<file path="src/rtl/sym_seq_arbiter.sv">
// Two-requester arbiter that owns a shared 2-bit symbol recognizer: grants it,
// clears it, forwards one symbol sequence, then reports whether st3 was reached.
module sym_seq_arbiter #(
  parameter int TIMEOUT = 12,
  parameter int CNT_W   = 4
) (
  input  logic       clk,
  input  logic       res,
  input  logic       req0,
  input  logic [1:0] sym0,
  input  logic       last0,
  input  logic       req1,
  input  logic [1:0] sym1,
  input  logic       last1,
  input  logic [1:0] state_in,
  output logic       gnt0,
  output logic       gnt1,
  output logic [1:0] s_out,
  output logic       rec_res,
  output logic       done,
  output logic       match,
  output logic       owner,
  output logic       timeout
);

  // state  | meaning
  // IDLE   | recognizer idle, waiting for a request
  // CLR    | recognizer held in reset for one cycle
  // RUN    | forwarding owner symbols, counting cycles
  // DRAIN1 | final symbol propagating through recognizer
  // DRAIN2 | last match sample, then report and release
  localparam logic [2:0] IDLE   = 3'd0;
  localparam logic [2:0] CLR    = 3'd1;
  localparam logic [2:0] RUN    = 3'd2;
  localparam logic [2:0] DRAIN1 = 3'd3;
  localparam logic [2:0] DRAIN2 = 3'd4;

  localparam logic [CNT_W-1:0] CNT_LAST = CNT_W'(TIMEOUT - 1);

  logic [2:0]       state_q, state_d;
  logic [CNT_W-1:0] cnt_q, cnt_d;
  logic             own_q, own_d;
  logic             rr_q, rr_d;
  logic             hit_q, hit_d;
  logic             tmo_q, tmo_d;
  logic             gnt0_q, gnt0_d;
  logic             gnt1_q, gnt1_d;
  logic [1:0]       s_out_q, s_out_d;
  logic             rec_res_q, rec_res_d;
  logic             done_q, done_d;
  logic             match_q, match_d;
  logic             owner_q, owner_d;
  logic             timeout_q, timeout_d;

  logic       own_req, own_last, st3, pick;
  logic [1:0] own_sym;

  assign own_req  = own_q ? req1  : req0;
  assign own_sym  = own_q ? sym1  : sym0;
  assign own_last = own_q ? last1 : last0;
  assign st3      = (state_in == 2'b11);
  // with both requesting, the one not served last wins
  assign pick     = (req0 && req1) ? ~rr_q : req1;

  always_comb begin
    state_d   = state_q;
    cnt_d     = cnt_q;
    own_d     = own_q;
    rr_d      = rr_q;
    hit_d     = hit_q;
    tmo_d     = tmo_q;
    gnt0_d    = gnt0_q;
    gnt1_d    = gnt1_q;
    s_out_d   = 2'b00;
    rec_res_d = 1'b1;
    done_d    = 1'b0;
    match_d   = 1'b0;
    owner_d   = 1'b0;
    timeout_d = 1'b0;
    case (state_q)
      IDLE: begin
        if (req0 || req1) begin
          gnt0_d  = ~pick;
          gnt1_d  = pick;
          own_d   = pick;
          hit_d   = 1'b0;
          tmo_d   = 1'b0;
          cnt_d   = '0;
          state_d = CLR;
        end
      end
      CLR: begin
        rec_res_d = 1'b0;
        state_d   = RUN;
      end
      RUN: begin
        cnt_d   = cnt_q + 1'b1;
        s_out_d = own_req ? own_sym : 2'b00;
        if (st3) hit_d = 1'b1;
        if (own_req && own_last) begin
          state_d = DRAIN1;
        end else if (cnt_q == CNT_LAST) begin
          tmo_d   = 1'b1;
          state_d = DRAIN1;
        end
      end
      DRAIN1: begin
        if (st3) hit_d = 1'b1;
        state_d = DRAIN2;
      end
      DRAIN2: begin
        // include this cycle's sample so a late st3 still counts
        done_d    = 1'b1;
        match_d   = hit_q | st3;
        owner_d   = own_q;
        timeout_d = tmo_q;
        gnt0_d    = 1'b0;
        gnt1_d    = 1'b0;
        rr_d      = own_q;
        state_d   = IDLE;
      end
      default: state_d = IDLE;
    endcase
  end

  always_ff @(posedge clk or negedge res) begin
    if (!res) begin
      state_q   <= IDLE;
      cnt_q     <= '0;
      own_q     <= 1'b0;
      rr_q      <= 1'b1;
      hit_q     <= 1'b0;
      tmo_q     <= 1'b0;
      gnt0_q    <= 1'b0;
      gnt1_q    <= 1'b0;
      s_out_q   <= 2'b00;
      rec_res_q <= 1'b0;
      done_q    <= 1'b0;
      match_q   <= 1'b0;
      owner_q   <= 1'b0;
      timeout_q <= 1'b0;
    end else begin
      state_q   <= state_d;
      cnt_q     <= cnt_d;
      own_q     <= own_d;
      rr_q      <= rr_d;
      hit_q     <= hit_d;
      tmo_q     <= tmo_d;
      gnt0_q    <= gnt0_d;
      gnt1_q    <= gnt1_d;
      s_out_q   <= s_out_d;
      rec_res_q <= rec_res_d;
      done_q    <= done_d;
      match_q   <= match_d;
      owner_q   <= owner_d;
      timeout_q <= timeout_d;
    end
  end

  assign gnt0    = gnt0_q;
  assign gnt1    = gnt1_q;
  assign s_out   = s_out_q;
  assign rec_res = rec_res_q;
  assign done    = done_q;
  assign match   = match_q;
  assign owner   = owner_q;
  assign timeout = timeout_q;

endmodule
</file>
<file path="config.mk">
export PLATFORM = asap7
export DESIGN_NAME = sym_seq_arbiter
export DESIGN_NICKNAME = d
export VERILOG_FILES = /design/src/rtl/sym_seq_arbiter.sv
export SDC_FILE = /design/constraint.sdc
export NUM_CORES = 1
export LEC_CHECK = 0
export ABC_CLOCK_PERIOD_IN_PS = 250
export BUFFER_PORTS_ARGS = -buffer_cell BUFx2_ASAP7_75t_R
export CAP_MARGIN = 20
export CORE_AREA = 1 1 6.1 6.3
export CORNER = TC
export CTS_BUF_LIST = BUFx2_ASAP7_75t_R BUFx4_ASAP7_75t_R BUFx8_ASAP7_75t_R
export DETAILED_ROUTE_END_ITERATION = 10
export DIE_AREA = 0 0 7.1 7.3
export PLACE_DENSITY = 0.8
export SLEW_MARGIN = 20
export SYNTH_ARGS = -nofsm -noshare
export SYNTH_HDL_FRONTEND = slang
export SYNTH_SLANG_ARGS = --single-unit
</file>
<file path="constraint.sdc">
# times in ps, capacitances in fF
create_clock -name clk -period 250 [get_ports clk]
set_input_delay 62.5 -clock clk [delete_from_list [all_inputs] [get_ports clk]]
set_output_delay 62.5 -clock clk [all_outputs]
set_load 5 [all_outputs]
</file>
<file path="asap7_excerpts/config.mk">
# From asap7/config.mk (excerpt)
# The design's config.mk overrides what is set with ?=.
export DONT_USE_CELLS          = *x1p*_ASAP7* *xp*_ASAP7*
export DONT_USE_CELLS          += SDF* ICG*
export MIN_ROUTING_LAYER       ?= M2
export MIN_CLK_ROUTING_LAYER   ?= M4
export MAX_ROUTING_LAYER       ?= M7
</file>
<file path="asap7_excerpts/tech.lef">
# From asap7/lef/asap7_tech_1x_201209.lef (excerpt)
LAYER M1
  TYPE ROUTING ;
  DIRECTION VERTICAL ;
  PITCH 0.036 ;
  WIDTH 0.018 ;
END M1
LAYER M2
  TYPE ROUTING ;
  DIRECTION HORIZONTAL ;
  WIDTH 0.018 ;
  PITCH 0.045 0.036 ;
END M2
LAYER M3
  TYPE ROUTING ;
  DIRECTION VERTICAL ;
  PITCH 0.036 ;
  WIDTH 0.018 ;
END M3
LAYER M4
  TYPE ROUTING ;
  DIRECTION HORIZONTAL ;
  PITCH 0.048 ;
  WIDTH 0.024 ;
END M4
LAYER M5
  TYPE ROUTING ;
  DIRECTION VERTICAL ;
  PITCH 0.048 ;
  WIDTH 0.024 ;
END M5
LAYER M6
  TYPE ROUTING ;
  DIRECTION HORIZONTAL ;
  PITCH 0.064 ;
  WIDTH 0.032 ;
END M6
LAYER M7
  TYPE ROUTING ;
  DIRECTION VERTICAL ;
  PITCH 0.064 ;
  WIDTH 0.032 ;
  TYPE ROUTING ;
  DIRECTION VERTICAL ;
END M7
# From asap7/lef/asap7sc7p5t_28_R_1x_220121a.lef (excerpt)
SITE asap7sc7p5t
  CLASS CORE ;
  SIZE 0.054 BY 0.270 ;
END asap7sc7p5t
</file>
<file path="asap7_excerpts/setRC.tcl">
# From asap7/setRC.tcl (excerpt)
# Resistance in kohm and capacitance in fF, per um of wire. Final timing uses extracted values instead.
set_layer_rc -layer M2 -resistance 4.62311E-02 -capacitance 1.84542E-01
set_layer_rc -layer M3 -resistance 3.63251E-02 -capacitance 1.53955E-01
set_layer_rc -layer M4 -resistance 2.03083E-02 -capacitance 1.89434E-01
set_layer_rc -layer M5 -resistance 1.93005E-02 -capacitance 1.71593E-01
set_layer_rc -layer M6 -resistance 1.18619E-02 -capacitance 1.76146E-01
set_layer_rc -layer M7 -resistance 1.25311E-02 -capacitance 1.47030E-01
set_wire_rc -signal -resistance 3.23151E-02 -capacitance 1.73323E-01
set_wire_rc -clock -resistance 5.13971E-02 -capacitance 1.44549E-01
</file>
<file path="asap7_excerpts/cells.lib">
/* Excerpt of the cell library that the flow read, with its values unchanged. It holds, for a
   selection of cell families, the type with the most instances after synthesis of the first run.
   Some cells of the worst setup path after synthesis of the first run are included. Some of that
   path's arcs have their delay table, with only the index points near the path's slews and loads.
   All files have the units and conditions of the first. Other cells, attributes and tables are
   omitted. */
/* asap7/lib/NLDM/asap7sc7p5t_AO_RVT_TT_nldm_211120.lib.gz */
library (asap7sc7p5t_AO_RVT_TT_nldm_211120) {
  delay_model : table_lookup;
  capacitive_load_unit (1,ff);
  leakage_power_unit : "1pW";
  time_unit : "1ps";
  voltage_unit : "1V";
  nom_temperature : 25;
  nom_voltage : 0.7;
  operating_conditions (PVT_0P7V_25C) {
    process : 1;
    temperature : 25;
    voltage : 0.7;
  }
  lu_table_template (delay_template_7x7_x1) {
    variable_1 : input_net_transition;
    variable_2 : total_output_net_capacitance;
  }
  cell (AOI21x1_ASAP7_75t_R) {
    area : 0.11664;
    leakage_power () {
      value : 126.959;
    }
    pin (Y) {
      direction : output;
      function : "(!A1 * !B) + (!A2 * !B)";
      timing () {
        related_pin : "A2";
        timing_sense : negative_unate;
        timing_type : combinational;
        cell_rise (delay_template_7x7_x1) {
          index_1 ("10, 20");
          index_2 ("0.36, 0.72, 1.44");
          values ( \
            "10.205, 11.6247, 14.4887", \
            "12.4691, 14.1163, 17.1697" \
          );
        }
      }
    }
    pin (A1) {
      direction : input;
      capacitance : 1.11252;
    }
    pin (A2) {
      direction : input;
      capacitance : 0.963289;
    }
    pin (B) {
      direction : input;
      capacitance : 1.13437;
    }
  }
}
/* asap7/lib/NLDM/asap7sc7p5t_INVBUF_RVT_TT_nldm_220122.lib.gz */
library (asap7sc7p5t_INVBUF_RVT_TT_nldm_211120) {
  lu_table_template (delay_template_7x7_x1) {
    variable_1 : input_net_transition;
    variable_2 : total_output_net_capacitance;
  }
  cell (INVx1_ASAP7_75t_R) {
    area : 0.04374;
    leakage_power () {
      value : 51.1588;
    }
    pin (Y) {
      direction : output;
      function : "!A";
      timing () {
        related_pin : "A";
        timing_sense : negative_unate;
        timing_type : combinational;
        cell_fall (delay_template_7x7_x1) {
          index_1 ("40, 80, 160");
          index_2 ("0.72, 1.44, 2.88");
          values ( \
            "13.269, 17.8226, 24.5832", \
            "17.3575, 23.7179, 33.1966", \
            "22.5185, 31.2389, 44.3655" \
          );
        }
      }
    }
    pin (A) {
      direction : input;
      capacitance : 0.619928;
    }
  }
}
/* asap7/lib/NLDM/asap7sc7p5t_SEQ_RVT_TT_nldm_220123.lib */
library (asap7sc7p5t_SEQ_RVT_TT_nldm_220123) {
  lu_table_template (delay_template_7x7) {
    variable_1 : input_net_transition;
    variable_2 : total_output_net_capacitance;
  }
  cell (DFFASRHQNx1_ASAP7_75t_R) {
    area : 0.37908;
    leakage_power () {
      value : 288.555;
    }
    pin (QN) {
      direction : output;
      function : "IQN";
      timing () {
        related_pin : "CLK";
        timing_sense : non_unate;
        timing_type : rising_edge;
        cell_rise (delay_template_7x7) {
          index_1 ("5, 10");
          index_2 ("2.88, 5.76");
          values ( \
            "65.0016, 79.1087", \
            "66.7304, 80.8384" \
          );
        }
      }
    }
    pin (CLK) {
      direction : input;
      capacitance : 0.462899;
    }
    pin (D) {
      direction : input;
      capacitance : 0.561679;
    }
    pin (RESETN) {
      direction : input;
      capacitance : 0.73979;
    }
    pin (SETN) {
      direction : input;
      capacitance : 1.07945;
    }
    ff (IQN,IQNN) {
      clear : "!SETN";
      clocked_on : "CLK";
      next_state : "!D";
      preset : "!RESETN";
    }
  }
}
/* asap7/lib/NLDM/asap7sc7p5t_SIMPLE_RVT_TT_nldm_211120.lib.gz */
library (asap7sc7p5t_SIMPLE_RVT_TT_nldm_211120) {
  lu_table_template (delay_template_7x7_x1) {
    variable_1 : input_net_transition;
    variable_2 : total_output_net_capacitance;
  }
  cell (AND3x1_ASAP7_75t_R) {
    area : 0.08748;
    leakage_power () {
      value : 100.76;
    }
    pin (Y) {
      direction : output;
      function : "(A * B * C)";
    }
    pin (A) {
      direction : input;
      capacitance : 0.589755;
    }
    pin (B) {
      direction : input;
      capacitance : 0.553015;
    }
    pin (C) {
      direction : input;
      capacitance : 0.55229;
    }
  }
  cell (OR3x1_ASAP7_75t_R) {
    area : 0.08748;
    pin (Y) {
      direction : output;
      function : "(A) + (B) + (C)";
      timing () {
        related_pin : "A";
        timing_sense : positive_unate;
        timing_type : combinational;
        cell_fall (delay_template_7x7_x1) {
          index_1 ("20, 40");
          index_2 ("0.72, 1.44, 2.88");
          values ( \
            "29.6559, 33.2429, 39.1567", \
            "35.1281, 38.7962, 44.7739" \
          );
        }
      }
      timing () {
        related_pin : "C";
        timing_sense : positive_unate;
        timing_type : combinational;
        cell_fall (delay_template_7x7_x1) {
          index_1 ("10, 20");
          index_2 ("1.44, 2.88, 5.76");
          values ( \
            "32.6708, 38.621, 48.8835", \
            "34.7543, 40.6799, 50.9759" \
          );
        }
      }
    }
    pin (A) {
      direction : input;
      capacitance : 0.591509;
    }
    pin (B) {
      direction : input;
      capacitance : 0.553062;
    }
    pin (C) {
      direction : input;
      capacitance : 0.553348;
    }
  }
}
</file>
* The excerpt's cells in the synthesized netlist of the first run
** Instances and area
- DFFASRHQNx1 :: number 20, total area 7.582 um^2
- INVx1 :: number 19, total area 0.831 um^2
- AOI21x1 :: number 8, total area 0.933 um^2
- AND3x1 :: number 7, total area 0.612 um^2
- OR3x1 :: number 6, total area 0.525 um^2
- other types (16) :: number 37, total area 3.572 um^2
- total :: number 97, total area 14.055 um^2

* Cell delays on the worst setup path before layout of the first run
Ideal clock, no wire load.
** Launch
- Kind :: register to register
- Clock arrival at the launching flip-flop :: 0.0 ps
** Arc by arc
- DFFASRHQNx1 :: arc CLK to QN, transitions rise to rise, slew at the input 0.0 ps, fanout 6, load 4.27 fF, cell delay 70.1 ps
- INVx1 :: arc A to Y, transitions rise to fall, slew at the input 50.9 ps, fanout 2, load 1.09 fF, cell delay 17.0 ps
- OR3x1 :: arc C to Y, transitions fall to fall, slew at the input 18.9 ps, fanout 5, load 4.52 fF, cell delay 46.3 ps
- OR3x1 :: arc A to Y, transitions fall to fall, slew at the input 36.9 ps, fanout 1, load 0.96 fF, cell delay 35.5 ps
- AOI21x1 :: arc A2 to Y, transitions fall to rise, slew at the input 14.2 ps, fanout 1, load 0.56 fF, cell delay 12.0 ps
** End of the path
- Arrival :: 180.9 ps
- Required time :: 226.0 ps
- Setup slack :: 45.1 ps

==> impl_metrics.env, run 1 <==
export IMPL_grt_max_degree=21
export IMPL_cpPeakStageDelay_ps=88
export IMPL_fin_nets=149
export IMPL_layout_cells_most_common="BUFx2"
export IMPL_path_delay_family="flip-flops"
export IMPL_ant_nets=0
export IMPL_tightestPinTransition_ps=87.78
export IMPL_finalSetupTns_ps=0
export IMPL_largest_register_ffs=4
export IMPL_relSlewSlack=0.7257
export IMPL_cts_sinks=20
export IMPL_drt_pass1_iterations=2
export IMPL_clk_path_buf_depth=2
export IMPL_antenna_cells=0
export IMPL_critical_path_class="reg -> reg"
export IMPL_portBuffers=20
export IMPL_drive_gt1_frac=0.2574
export IMPL_fin_hold_ws_ps=18.12
export IMPL_worst_path_buf_inv=1
export IMPL_ir_worst_vdd_mv=10.11
export IMPL_arrival_ps=259
export IMPL_coreArea_um2=25.76
export IMPL_n_fill_cell=147
export IMPL_cp_slowest_cell="DFFASRHQNx1"
export IMPL_cts_hold_buf=0
export IMPL_synthTopCellsByArea="DFFASRHQNx1, AOI21x1, INVx1"
export IMPL_synth_top_area_cell="DFFASRHQNx1"
export IMPL_r2r_start="state_q[2]$_DFFE_PN0P_"
export IMPL_place_congestion=0.4651
export IMPL_path_cells="INVx1 > OR3x1 > OR3x1 > AOI21x1"
export IMPL_htreeDepth=1
export IMPL_hold_class="in -> async"
export IMPL_cts_resized=0
export IMPL_die_y_um=7.300
export IMPL_ys_seq_area_frac=0.5394
export IMPL_fp_row_count=19
export IMPL_ios=21
export IMPL_finalSetupViolations=0
export IMPL_cp_max_fo=8
export IMPL_synth_seq_cells=20
export IMPL_rsz0062_at_grt="false"
export IMPL_syn_area_um2=14.06
export IMPL_syn_avg_cell_area_um2=0.1449
export IMPL_routedWlPerCell_um=1.322
export IMPL_vias_per_cell=5.425
export IMPL_crit_top_cell="OR3x1"
export IMPL_reg2reg_depth=4
export IMPL_die_area_um2=51.83
export IMPL_p_leak_nw=10.34
export IMPL_drc=0
export IMPL_period_minus_slack_ps=226.2
export IMPL_grt_pass1_vias=941
export IMPL_required_ps=283
export IMPL_endpoint_kind="flip-flop"
export IMPL_async_reset_ff_frac=1.000
export IMPL_regArea_um2=7.582
export IMPL_synth_top_area_share=0.5394
export IMPL_grt_pass1_wl_um=413
export IMPL_numCtsBuffers=3
export IMPL_status="finished clean"
export IMPL_r2r_setup_slack_ps=24
export IMPL_yosysWarnings=1
export IMPL_clk_latency_ps=47
export IMPL_critPathLaunchType="flip-flop"
export IMPL_grt_total_usage=0.06255
export IMPL_post_cts_setup_buffers=0
export IMPL_crit_end="tmo_q$_DFFE_PN0P_"
export IMPL_skew_ps=4.885
export IMPL_first_iter_violations=19
export IMPL_synthFlopType="DFFASRHQNx1"
export IMPL_wirelength_um=230
export IMPL_dr_wl_m4_um=19
export IMPL_period_share=0.9047
export IMPL_synth_distinct_cells=21
export IMPL_cp_depth=4
export IMPL_synthCells=97
export IMPL_multi_input_area_um2=5.161
export IMPL_vias=944
export IMPL_rr_endpoint="tmo_q$_DFFE_PN0P_"
export IMPL_route_m3_wl_um=116
export IMPL_power_density_mw_per_mm2=21260
export IMPL_path_clk_slew_ps=37
export IMPL_hold_viol_final=0
export IMPL_overflow=0
export IMPL_dpl_hpwl_um=178.7
export IMPL_fp_dieW_um=7.100
export IMPL_regMostFlops="cnt_q"
export IMPL_critPathLaunch="state_q[2]$_DFFE_PN0P_"
export IMPL_max_cap_violations=0
export IMPL_cts_root_buf="BUFx2"
export IMPL_fmax_ghz=4.421
export IMPL_start_util=0.5455
export IMPL_areaGrowthSynthToFinish_pct=23.13
export IMPL_drv_slew=0
export IMPL_m2_length_um=86
export IMPL_cts_tree="built"
export IMPL_layout_common_cells="BUFx2, DFFASRHQNx1, TIEHIx1"
[synthesized netlist by cell type (2+ instances only)]
cell type and count:
AOI21x1 8, INVx1 19, NOR2x1 5, AO21x1 5, OA21x2 5, DFFASRHQNx1 20, NAND2x1 7, AND3x1 7
BUFx6f 2, OAI21x1 2, BUFx2 2, OR3x1 6
[cell type report]
cell class | count | share of cell area
Clock inverter | 1 | 0.004212
Multi-Input combinational cell | 53 | 0.2982
Timing Repair Buffer | 20 | 0.08425
Tie cell | 20 | 0.05055
Inverter | 19 | 0.04802
Tap cell | 38 | 0.06403
Sequential cell | 20 | 0.4381
Clock buffer | 3 | 0.01264
[power by group]
group / total, mW / internal (mW) / switching [mW]
Sequential: 0.157 / 0.123 / 0.0343
Combinational: 0.166 / 0.0702 / 0.0961
Clock: 0.0443 / 0.0141 / 0.0301
Total: 0.368 / 0.207 / 0.160
[worst min-delay path by stage]
stage,startpoint,to,cells after the start
6_report,res,hit_q$_DFFE_PN0P_,1
3_3_place_gp,hit_q$_DFFE_PN0P_,match$_DFF_PN0_,1
3_5_place_dp,tmo_q$_DFFE_PN0P_,tmo_q$_DFFE_PN0P_,1
2_1_floorplan,res,rr_q$_DFFE_PN1P_,0
4_1_cts,res,hit_q$_DFFE_PN0P_,1
5_1_grt,res,hit_q$_DFFE_PN0P_,1
[cell families after synthesis]
logic type / synth area share
buffers and inverters: 0.09025
and+or+nand+nor: 0.1929
AOI/OAI and AO/OA: 0.1743
other: 0.003112
DFF: 0.5394
[metal layers]
layer / up-vias / track usage / share of wire
M7: - / 0 / 0
M6: 0 / 0 / 0
M5: 0 / 0.02391 / 0.035
M4: 13 / 0.01868 / 0.083
M3: 66 / 0.1280 / 0.50
M2: 497 / 0.1353 / 0.37
M1: 368 / - / -
[per-stage QoR]
stage | utilization | power [mW] | area, um^2 | instances | setup WS, ps
after CTS | 0.6718 | 0.3680 | 17.31 | 174 | 25.22
after floorplan | - | 0.3085 | 14.89 | 116 | 45.06
final | 0.6718 | 0.3679 | 17.31 | 174 | 23.82
after global routing | 0.6718 | 0.3826 | 17.31 | 174 | 14.32
after global placement | 0.6604 | 0.3228 | 17.01 | 170 | 25.80
after detailed placement | 0.6604 | 0.3255 | 17.01 | 170 | 23.72
Note: power is estimated with default switching activity, not from simulation.
==> run 2: changes to the inputs <==
--- a/config.mk
+++ b/config.mk
@@ -6,14 +6,14 @@
 export NUM_CORES = 1
 export LEC_CHECK = 0
 export ABC_CLOCK_PERIOD_IN_PS = 250
-export BUFFER_PORTS_ARGS = -buffer_cell BUFx2_ASAP7_75t_R
 export CAP_MARGIN = 20
-export CORE_AREA = 1 1 6.1 6.3
+export CORE_AREA = 1 1 6 6.2
 export CORNER = TC
 export CTS_BUF_LIST = BUFx2_ASAP7_75t_R BUFx4_ASAP7_75t_R BUFx8_ASAP7_75t_R
 export DETAILED_ROUTE_END_ITERATION = 10
-export DIE_AREA = 0 0 7.1 7.3
-export PLACE_DENSITY = 0.8
+export DIE_AREA = 0 0 7 7.2
+export DONT_BUFFER_PORTS = 1
+export PLACE_DENSITY = 0.75
 export SLEW_MARGIN = 20
 export SYNTH_ARGS = -nofsm -noshare
 export SYNTH_HDL_FRONTEND = slang
==> constraint.sdc (replaced) <==
# times in ps, capacitances in fF
create_clock -name clk -period 250 [get_ports clk]
set_input_delay 12.5 -clock clk [delete_from_list [all_inputs] [get_ports clk]]
set_output_delay 12.5 -clock clk [all_outputs]
set_load 5 [all_outputs]
==> impl_metrics.env, run 2 (synthesized netlist as in run 1, its figures left out) <==
export IMPL_status="finished clean"
export IMPL_layout_cells_most_common="BUFx2"
export IMPL_period_share=0.8998
export IMPL_cts_tree="built"
export IMPL_dpl_hpwl_um=168.6
export IMPL_layout_common_cells="BUFx2, DFFASRHQNx1, TIEHIx1"
export IMPL_drc=0
export IMPL_vias_per_cell=5.823
export IMPL_required_ps=285
export IMPL_ios=21
export IMPL_m2_length_um=69
export IMPL_numCtsBuffers=3
export IMPL_regMostFlops="cnt_q"
export IMPL_place_congestion=0.4723
export IMPL_r2r_start="state_q[2]$_DFFE_PN0P_"
export IMPL_reg2reg_depth=6
export IMPL_fmax_ghz=4.445
export IMPL_cts_sinks=20
export IMPL_ir_worst_vdd_mv=8.690
export IMPL_finalSetupTns_ps=0
export IMPL_cp_max_fo=8
export IMPL_hold_class="in -> async"
export IMPL_dr_wl_m4_um=21
export IMPL_coreArea_um2=24.14
export IMPL_fp_dieW_um=7
export IMPL_vias=1019
export IMPL_placedInstanceArea_um2=15.50
export IMPL_route_m3_wl_um=133
export IMPL_drv_slew=0
export IMPL_hold_viol_final=0
export IMPL_rsz0062_at_grt="false"
export IMPL_skew_ps=4.064
export IMPL_die_area_um2=50.40
export IMPL_final_area_um2=17.47
export IMPL_rr_endpoint="gnt0$_DFFE_PN0P_"
export IMPL_arrival_ps=260
export IMPL_endpoint_kind="flip-flop"
export IMPL_tightestPinTransition_ps=84.52
export IMPL_period_minus_slack_ps=225.0
export IMPL_cts_root_buf="BUFx2"
export IMPL_r2r_setup_slack_ps=25
export IMPL_max_cap_violations=0
export IMPL_fin_nets=152
export IMPL_power_density_mw_per_mm2=21290
export IMPL_htreeDepth=1
export IMPL_fp_row_count=18
export IMPL_place_inst=148
export IMPL_grt_total_usage=0.06331
export IMPL_antenna_cells=0
export IMPL_grt_pass1_wl_um=406
export IMPL_p_leak_nw=10.56
export IMPL_largest_register_ffs=4
export IMPL_post_cts_setup_buffers=0
export IMPL_areaGrowthSynthToFinish_pct=24.27
export IMPL_routedWlPerCell_um=1.377
export IMPL_final_cell_count_no_fill=175
export IMPL_ant_nets=0
export IMPL_wirelength_um=241
export IMPL_drive_gt1_frac=0.2734
export IMPL_die_y_um=7.200
export IMPL_overflow=0
export IMPL_clk_path_buf_depth=2
export IMPL_total_power_mw=0.3719
export IMPL_clk_latency_ps=46
export IMPL_final_setup_worst_slack_ps=25.04
export IMPL_crit_end="gnt0$_DFFE_PN0P_"
export IMPL_first_iter_violations=0
export IMPL_grt_pass1_vias=990
export IMPL_fin_util=0.7234
export IMPL_portBuffers=0
export IMPL_dpl_worst_slack_ps=29.38
export IMPL_start_util=0.5821
export IMPL_relSlewSlack=0.7359
export IMPL_drt_pass1_iterations=1
export IMPL_path_clk_slew_ps=35
export IMPL_critPathLaunch="state_q[2]$_DFFE_PN0P_"
export IMPL_finalSetupViolations=0
export IMPL_fin_hold_ws_ps=1.798
export IMPL_cts_resized=0
export IMPL_critical_path_class="reg -> reg"
export IMPL_grt_max_degree=21
export IMPL_critPathLaunchType="flip-flop"
## run 2: worst min-delay path by stage
stage                     startpoint                endpoint  cells past startpoint
after floorplan                  res        rr_q$_DFFE_PN1P_                      0
after global placement           res        rr_q$_DFFE_PN1P_                      0
after detailed placement         res        rr_q$_DFFE_PN1P_                      0
after CTS                        res       own_q$_DFFE_PN0P_                      3
after global routing             res  state_q[0]$_DFFE_PN0P_                      3
final                            res  state_q[0]$_DFFE_PN0P_                      3
## run 2: repair_timing
item / in CTS / in global routing
endpoints found under the hold margin: 31 / 0
hold buffers: 23 / 0
endpoints found under the setup margin: 0 / 0
## run 2: report_power, final
part	total, mW	internal [mW]	switching, mW	leakage, nW
Sequential	0.158	0.123	0.0346	3.17
Combinational	0.171	0.0720	0.0987	7.11
Clock	0.0435	0.0141	0.0293	0.281
Total	0.372	0.209	0.163	10.6
## run 2: area by class of cell
class | count | area [um^2]
Fill cell | 128 | 6.678
Timing Repair Buffer | 23 | 1.677
Sequential cell | 20 | 7.582
Tap cell | 36 | 1.050
Inverter | 19 | 0.8311
Clock inverter | 1 | 0.07290
Tie cell | 20 | 0.8748
Clock buffer | 3 | 0.2187
Multi-Input combinational cell | 53 | 5.161
## run 2: critical path, stage by stage, from the launching register on
cell and delay [ps]:
DFFASRHQNx1 88, AND3x2 45, NAND2x1 14, AOI21x1 14, BUFx2 20, AO21x1 15, BUFx2 18
## run 2: routing by layer
layer | part of all wire | vias up | GRT usage
M1 | - | 374 | -
M2 | 0.29 | 547 | 0.1161
M3 | 0.55 | 79 | 0.1452
M4 | 0.087 | 19 | 0.01393
M5 | 0.071 | 0 | 0.03273
M6 | 0 | 0 | 0
M7 | 0 | - | 0
==> run 3: changes to the inputs <==
==> config.mk (replaced) <==
export PLATFORM = asap7
export DESIGN_NAME = sym_seq_arbiter
export DESIGN_NICKNAME = d
export VERILOG_FILES = /design/src/rtl/sym_seq_arbiter.sv
export SDC_FILE = /design/constraint.sdc
export NUM_CORES = 1
export LEC_CHECK = 0
export ABC_CLOCK_PERIOD_IN_PS = 189
export CAP_MARGIN = 20
export CORE_AREA = 1 1 6.1 6.3
export CORNER = TC
export CTS_BUF_LIST = BUFx2_ASAP7_75t_R BUFx4_ASAP7_75t_R BUFx8_ASAP7_75t_R
export DETAILED_ROUTE_END_ITERATION = 10
export DIE_AREA = 0 0 7.1 7.3
export DONT_BUFFER_PORTS = 1
export PLACE_DENSITY = 0.76
export SLEW_MARGIN = 15
export SYNTH_ARGS = -nofsm -noshare
export SYNTH_HDL_FRONTEND = slang
export SYNTH_SLANG_ARGS = --single-unit
==> constraint.sdc (replaced) <==
# times in ps, capacitances in fF
create_clock -name clk -period 189 [get_ports clk]
set_input_delay 9.45 -clock clk [delete_from_list [all_inputs] [get_ports clk]]
set_output_delay 9.45 -clock clk [all_outputs]
set_load 5 [all_outputs]
==> impl_metrics.env, run 3 (synthesized netlist as in run 1, its figures left out) <==
export IMPL_failed_checks="setup timing"
export IMPL_die_area_um2=51.83
export IMPL_finalSetupViolations=14
export IMPL_drv_slew=0
export IMPL_vias_per_cell=5.533
export IMPL_routedWlPerCell_um=1.497
export IMPL_power_density_mw_per_mm2=30610
export IMPL_grt_max_degree=21
export IMPL_layout_common_cells="BUFx2, DFFASRHQNx1, TIEHIx1"
export IMPL_grt_pass1_wl_um=462
export IMPL_p_leak_nw=14.47
export IMPL_period_share=1.082
export IMPL_start_util=0.5455
export IMPL_layout_cells_most_common="BUFx2"
export IMPL_final_setup_worst_slack_ps=-15.58
export IMPL_seqPwrFrac=0.321
export IMPL_clkPwrFrac=0.116
export IMPL_largest_register_ffs=4
export IMPL_portBuffers=0
export IMPL_regMostFlops="cnt_q"
export IMPL_cts_tree="built"
export IMPL_ios=21
export IMPL_htreeDepth=1
export IMPL_overflow=0
export IMPL_rr_endpoint="tmo_q$_DFFE_PN0P_"
export IMPL_place_congestion=0.4759
export IMPL_tightestPinTransition_ps=89.12
export IMPL_cts_root_buf="BUFx2"
export IMPL_drt_pass1_iterations=2
export IMPL_clk_latency_ps=46
export IMPL_cts_sinks=20
export IMPL_endpoint_kind="flip-flop"
export IMPL_max_cap_violations=0
export IMPL_comb_power_share=0.563
export IMPL_n_fill_cell=115
export IMPL_dpl_hpwl_um=184.2
export IMPL_use_m2=0.1378
export IMPL_drc=0
export IMPL_cp_max_fo=6
export IMPL_netSwitchingPower_mw=0.2434
export IMPL_die_y_um=7.300
export IMPL_ir_worst_vdd_mv=14.97
export IMPL_required_ps=218
export IMPL_fin_hold_ws_ps=1.344
export IMPL_ant_nets=0
export IMPL_status="finished with violations"
export IMPL_antenna_cells=0
export IMPL_top_usage_layer="M3"
export IMPL_hold_class="in -> async"
export IMPL_r2r_setup_slack_ps=-16
export IMPL_r2r_start="state_q[0]$_DFFE_PN0P_"
export IMPL_internal_power_mw=0.3694
export IMPL_numCtsBuffers=3
export IMPL_drive_gt1_frac=0.4088
export IMPL_arrival_ps=234
export IMPL_grt_total_usage=0.07350
export IMPL_critPathLaunchType="flip-flop"
export IMPL_fmax_ghz=4.888
export IMPL_first_iter_violations=36
export IMPL_use_m3=0.1667
export IMPL_reg2reg_depth=4
export IMPL_path_clk_slew_ps=32
export IMPL_final_cell_count_no_fill=197
export IMPL_areaGrowthSynthToFinish_pct=42.43
export IMPL_critical_path_class="reg -> reg"
export IMPL_relSlewSlack=0.7215
export IMPL_fp_dieW_um=7.100
export IMPL_fp_row_count=19
export IMPL_wirelength_um=295
export IMPL_fin_nets=172
export IMPL_vias=1090
export IMPL_total_power_mw=0.6128
export IMPL_switching_share=0.3972
export IMPL_period_minus_slack_ps=204.6
export IMPL_clk_path_buf_depth=2
export IMPL_skew_ps=4.035
export IMPL_coreArea_um2=25.76
export IMPL_grt_use_m4=0.01868
export IMPL_place_inst=163
export IMPL_hold_viol_final=0
export IMPL_rsz0062_at_grt="true"
export IMPL_grt_pass1_vias=1076
[run 3: cell count changes in the layout (fill, tap and decap cells not counted), sizes merged]
cell  delta
BUF     +21
INV      -1
[run 3: how the worst max path moves through the flow]
stage	start	to	slack [ps]	depth (start not counted)
finish	state_q[0]$_DFFE_PN0P_	tmo_q$_DFFE_PN0P_	-16	4
global route	state_q[0]$_DFFE_PN0P_	tmo_q$_DFFE_PN0P_	-23	4
CTS	state_q[0]$_DFFE_PN0P_	tmo_q$_DFFE_PN0P_	-15	4
detailed placement	state_q[0]$_DFFE_PN0P_	tmo_q$_DFFE_PN0P_	-14	4
global placement	state_q[0]$_DFFE_PN0P_	tmo_q$_DFFE_PN0P_	-11	4
floorplan	state_q[0]$_DFFE_PN0P_	tmo_q$_DFFE_PN0P_	-11	4
[run 3: timing repair]
| item | in CTS | in global routing |
|---|---|---|
| setup buffers | 6 | 1 |
| cloned | 0 | 0 |
| pin swaps | 6 | 3 |
| endpoints found under the hold margin | 32 | 0 |
| resized for setup | 4 | 6 |
| endpoints found under the setup margin | 11 | 18 |
| hold buffers | 23 | 0 |
[run 3: layer usage]
metal | routed length (um) | up-vias
M7 | 0 | -
M4 | 27 | 16
M5 | 17 | 0
M6 | 0 | 0
M3 | 162 | 77
M2 | 88 | 583
M1 | - | 414
[run 3: final cells by class]
cell class,count,area [um^2],share of cell area
clock buffers,4,0.3937,0.01967
repair buffers,43,3.718,0.1857
flip-flops and latches,20,7.582,0.3787
well taps,38,1.108,0.05535
multi-input cells,53,5.482,0.2739
tie cells,20,0.8748,0.04370
inverters,19,0.8602,0.04297
[run 3: power by group through the flow]
| stage | Clock, mW | Sequential [mW] | Combinational (mW) |
|---|---|---|---|
| 6_report | 0.0711 | 0.197 | 0.345 |
| 5_1_grt | 0.0763 | 0.199 | 0.359 |
| 4_1_cts | 0.0725 | 0.194 | 0.322 |
| 3_5_place_dp | 0 | 0.202 | 0.267 |
| 3_3_place_gp | 0 | 0.201 | 0.264 |
| 2_1_floorplan | 0 | 0.197 | 0.213 |
[run 3: critical path, cell delays in order, from the launching register on]
cell         delay (ps)
DFFASRHQNx1          81
INVx1                19
OR3x2                43
OR3x1                32
AOI21x1              12
[run 3: stage by stage]
stage | utilization | TNS (ps) | instance area, um^2 | worst slack [ps]
after floorplan | - | -23.58 | 14.92 | -10.66
after global placement | 0.6508 | -39.72 | 16.77 | -10.84
after detailed placement | 0.6508 | -68.55 | 16.77 | -14.23
after CTS | 0.7612 | -63.50 | 19.61 | -14.57
after global routing | 0.7770 | -211.8 | 20.02 | -23.18
final | 0.7770 | -103.5 | 20.02 | -15.58
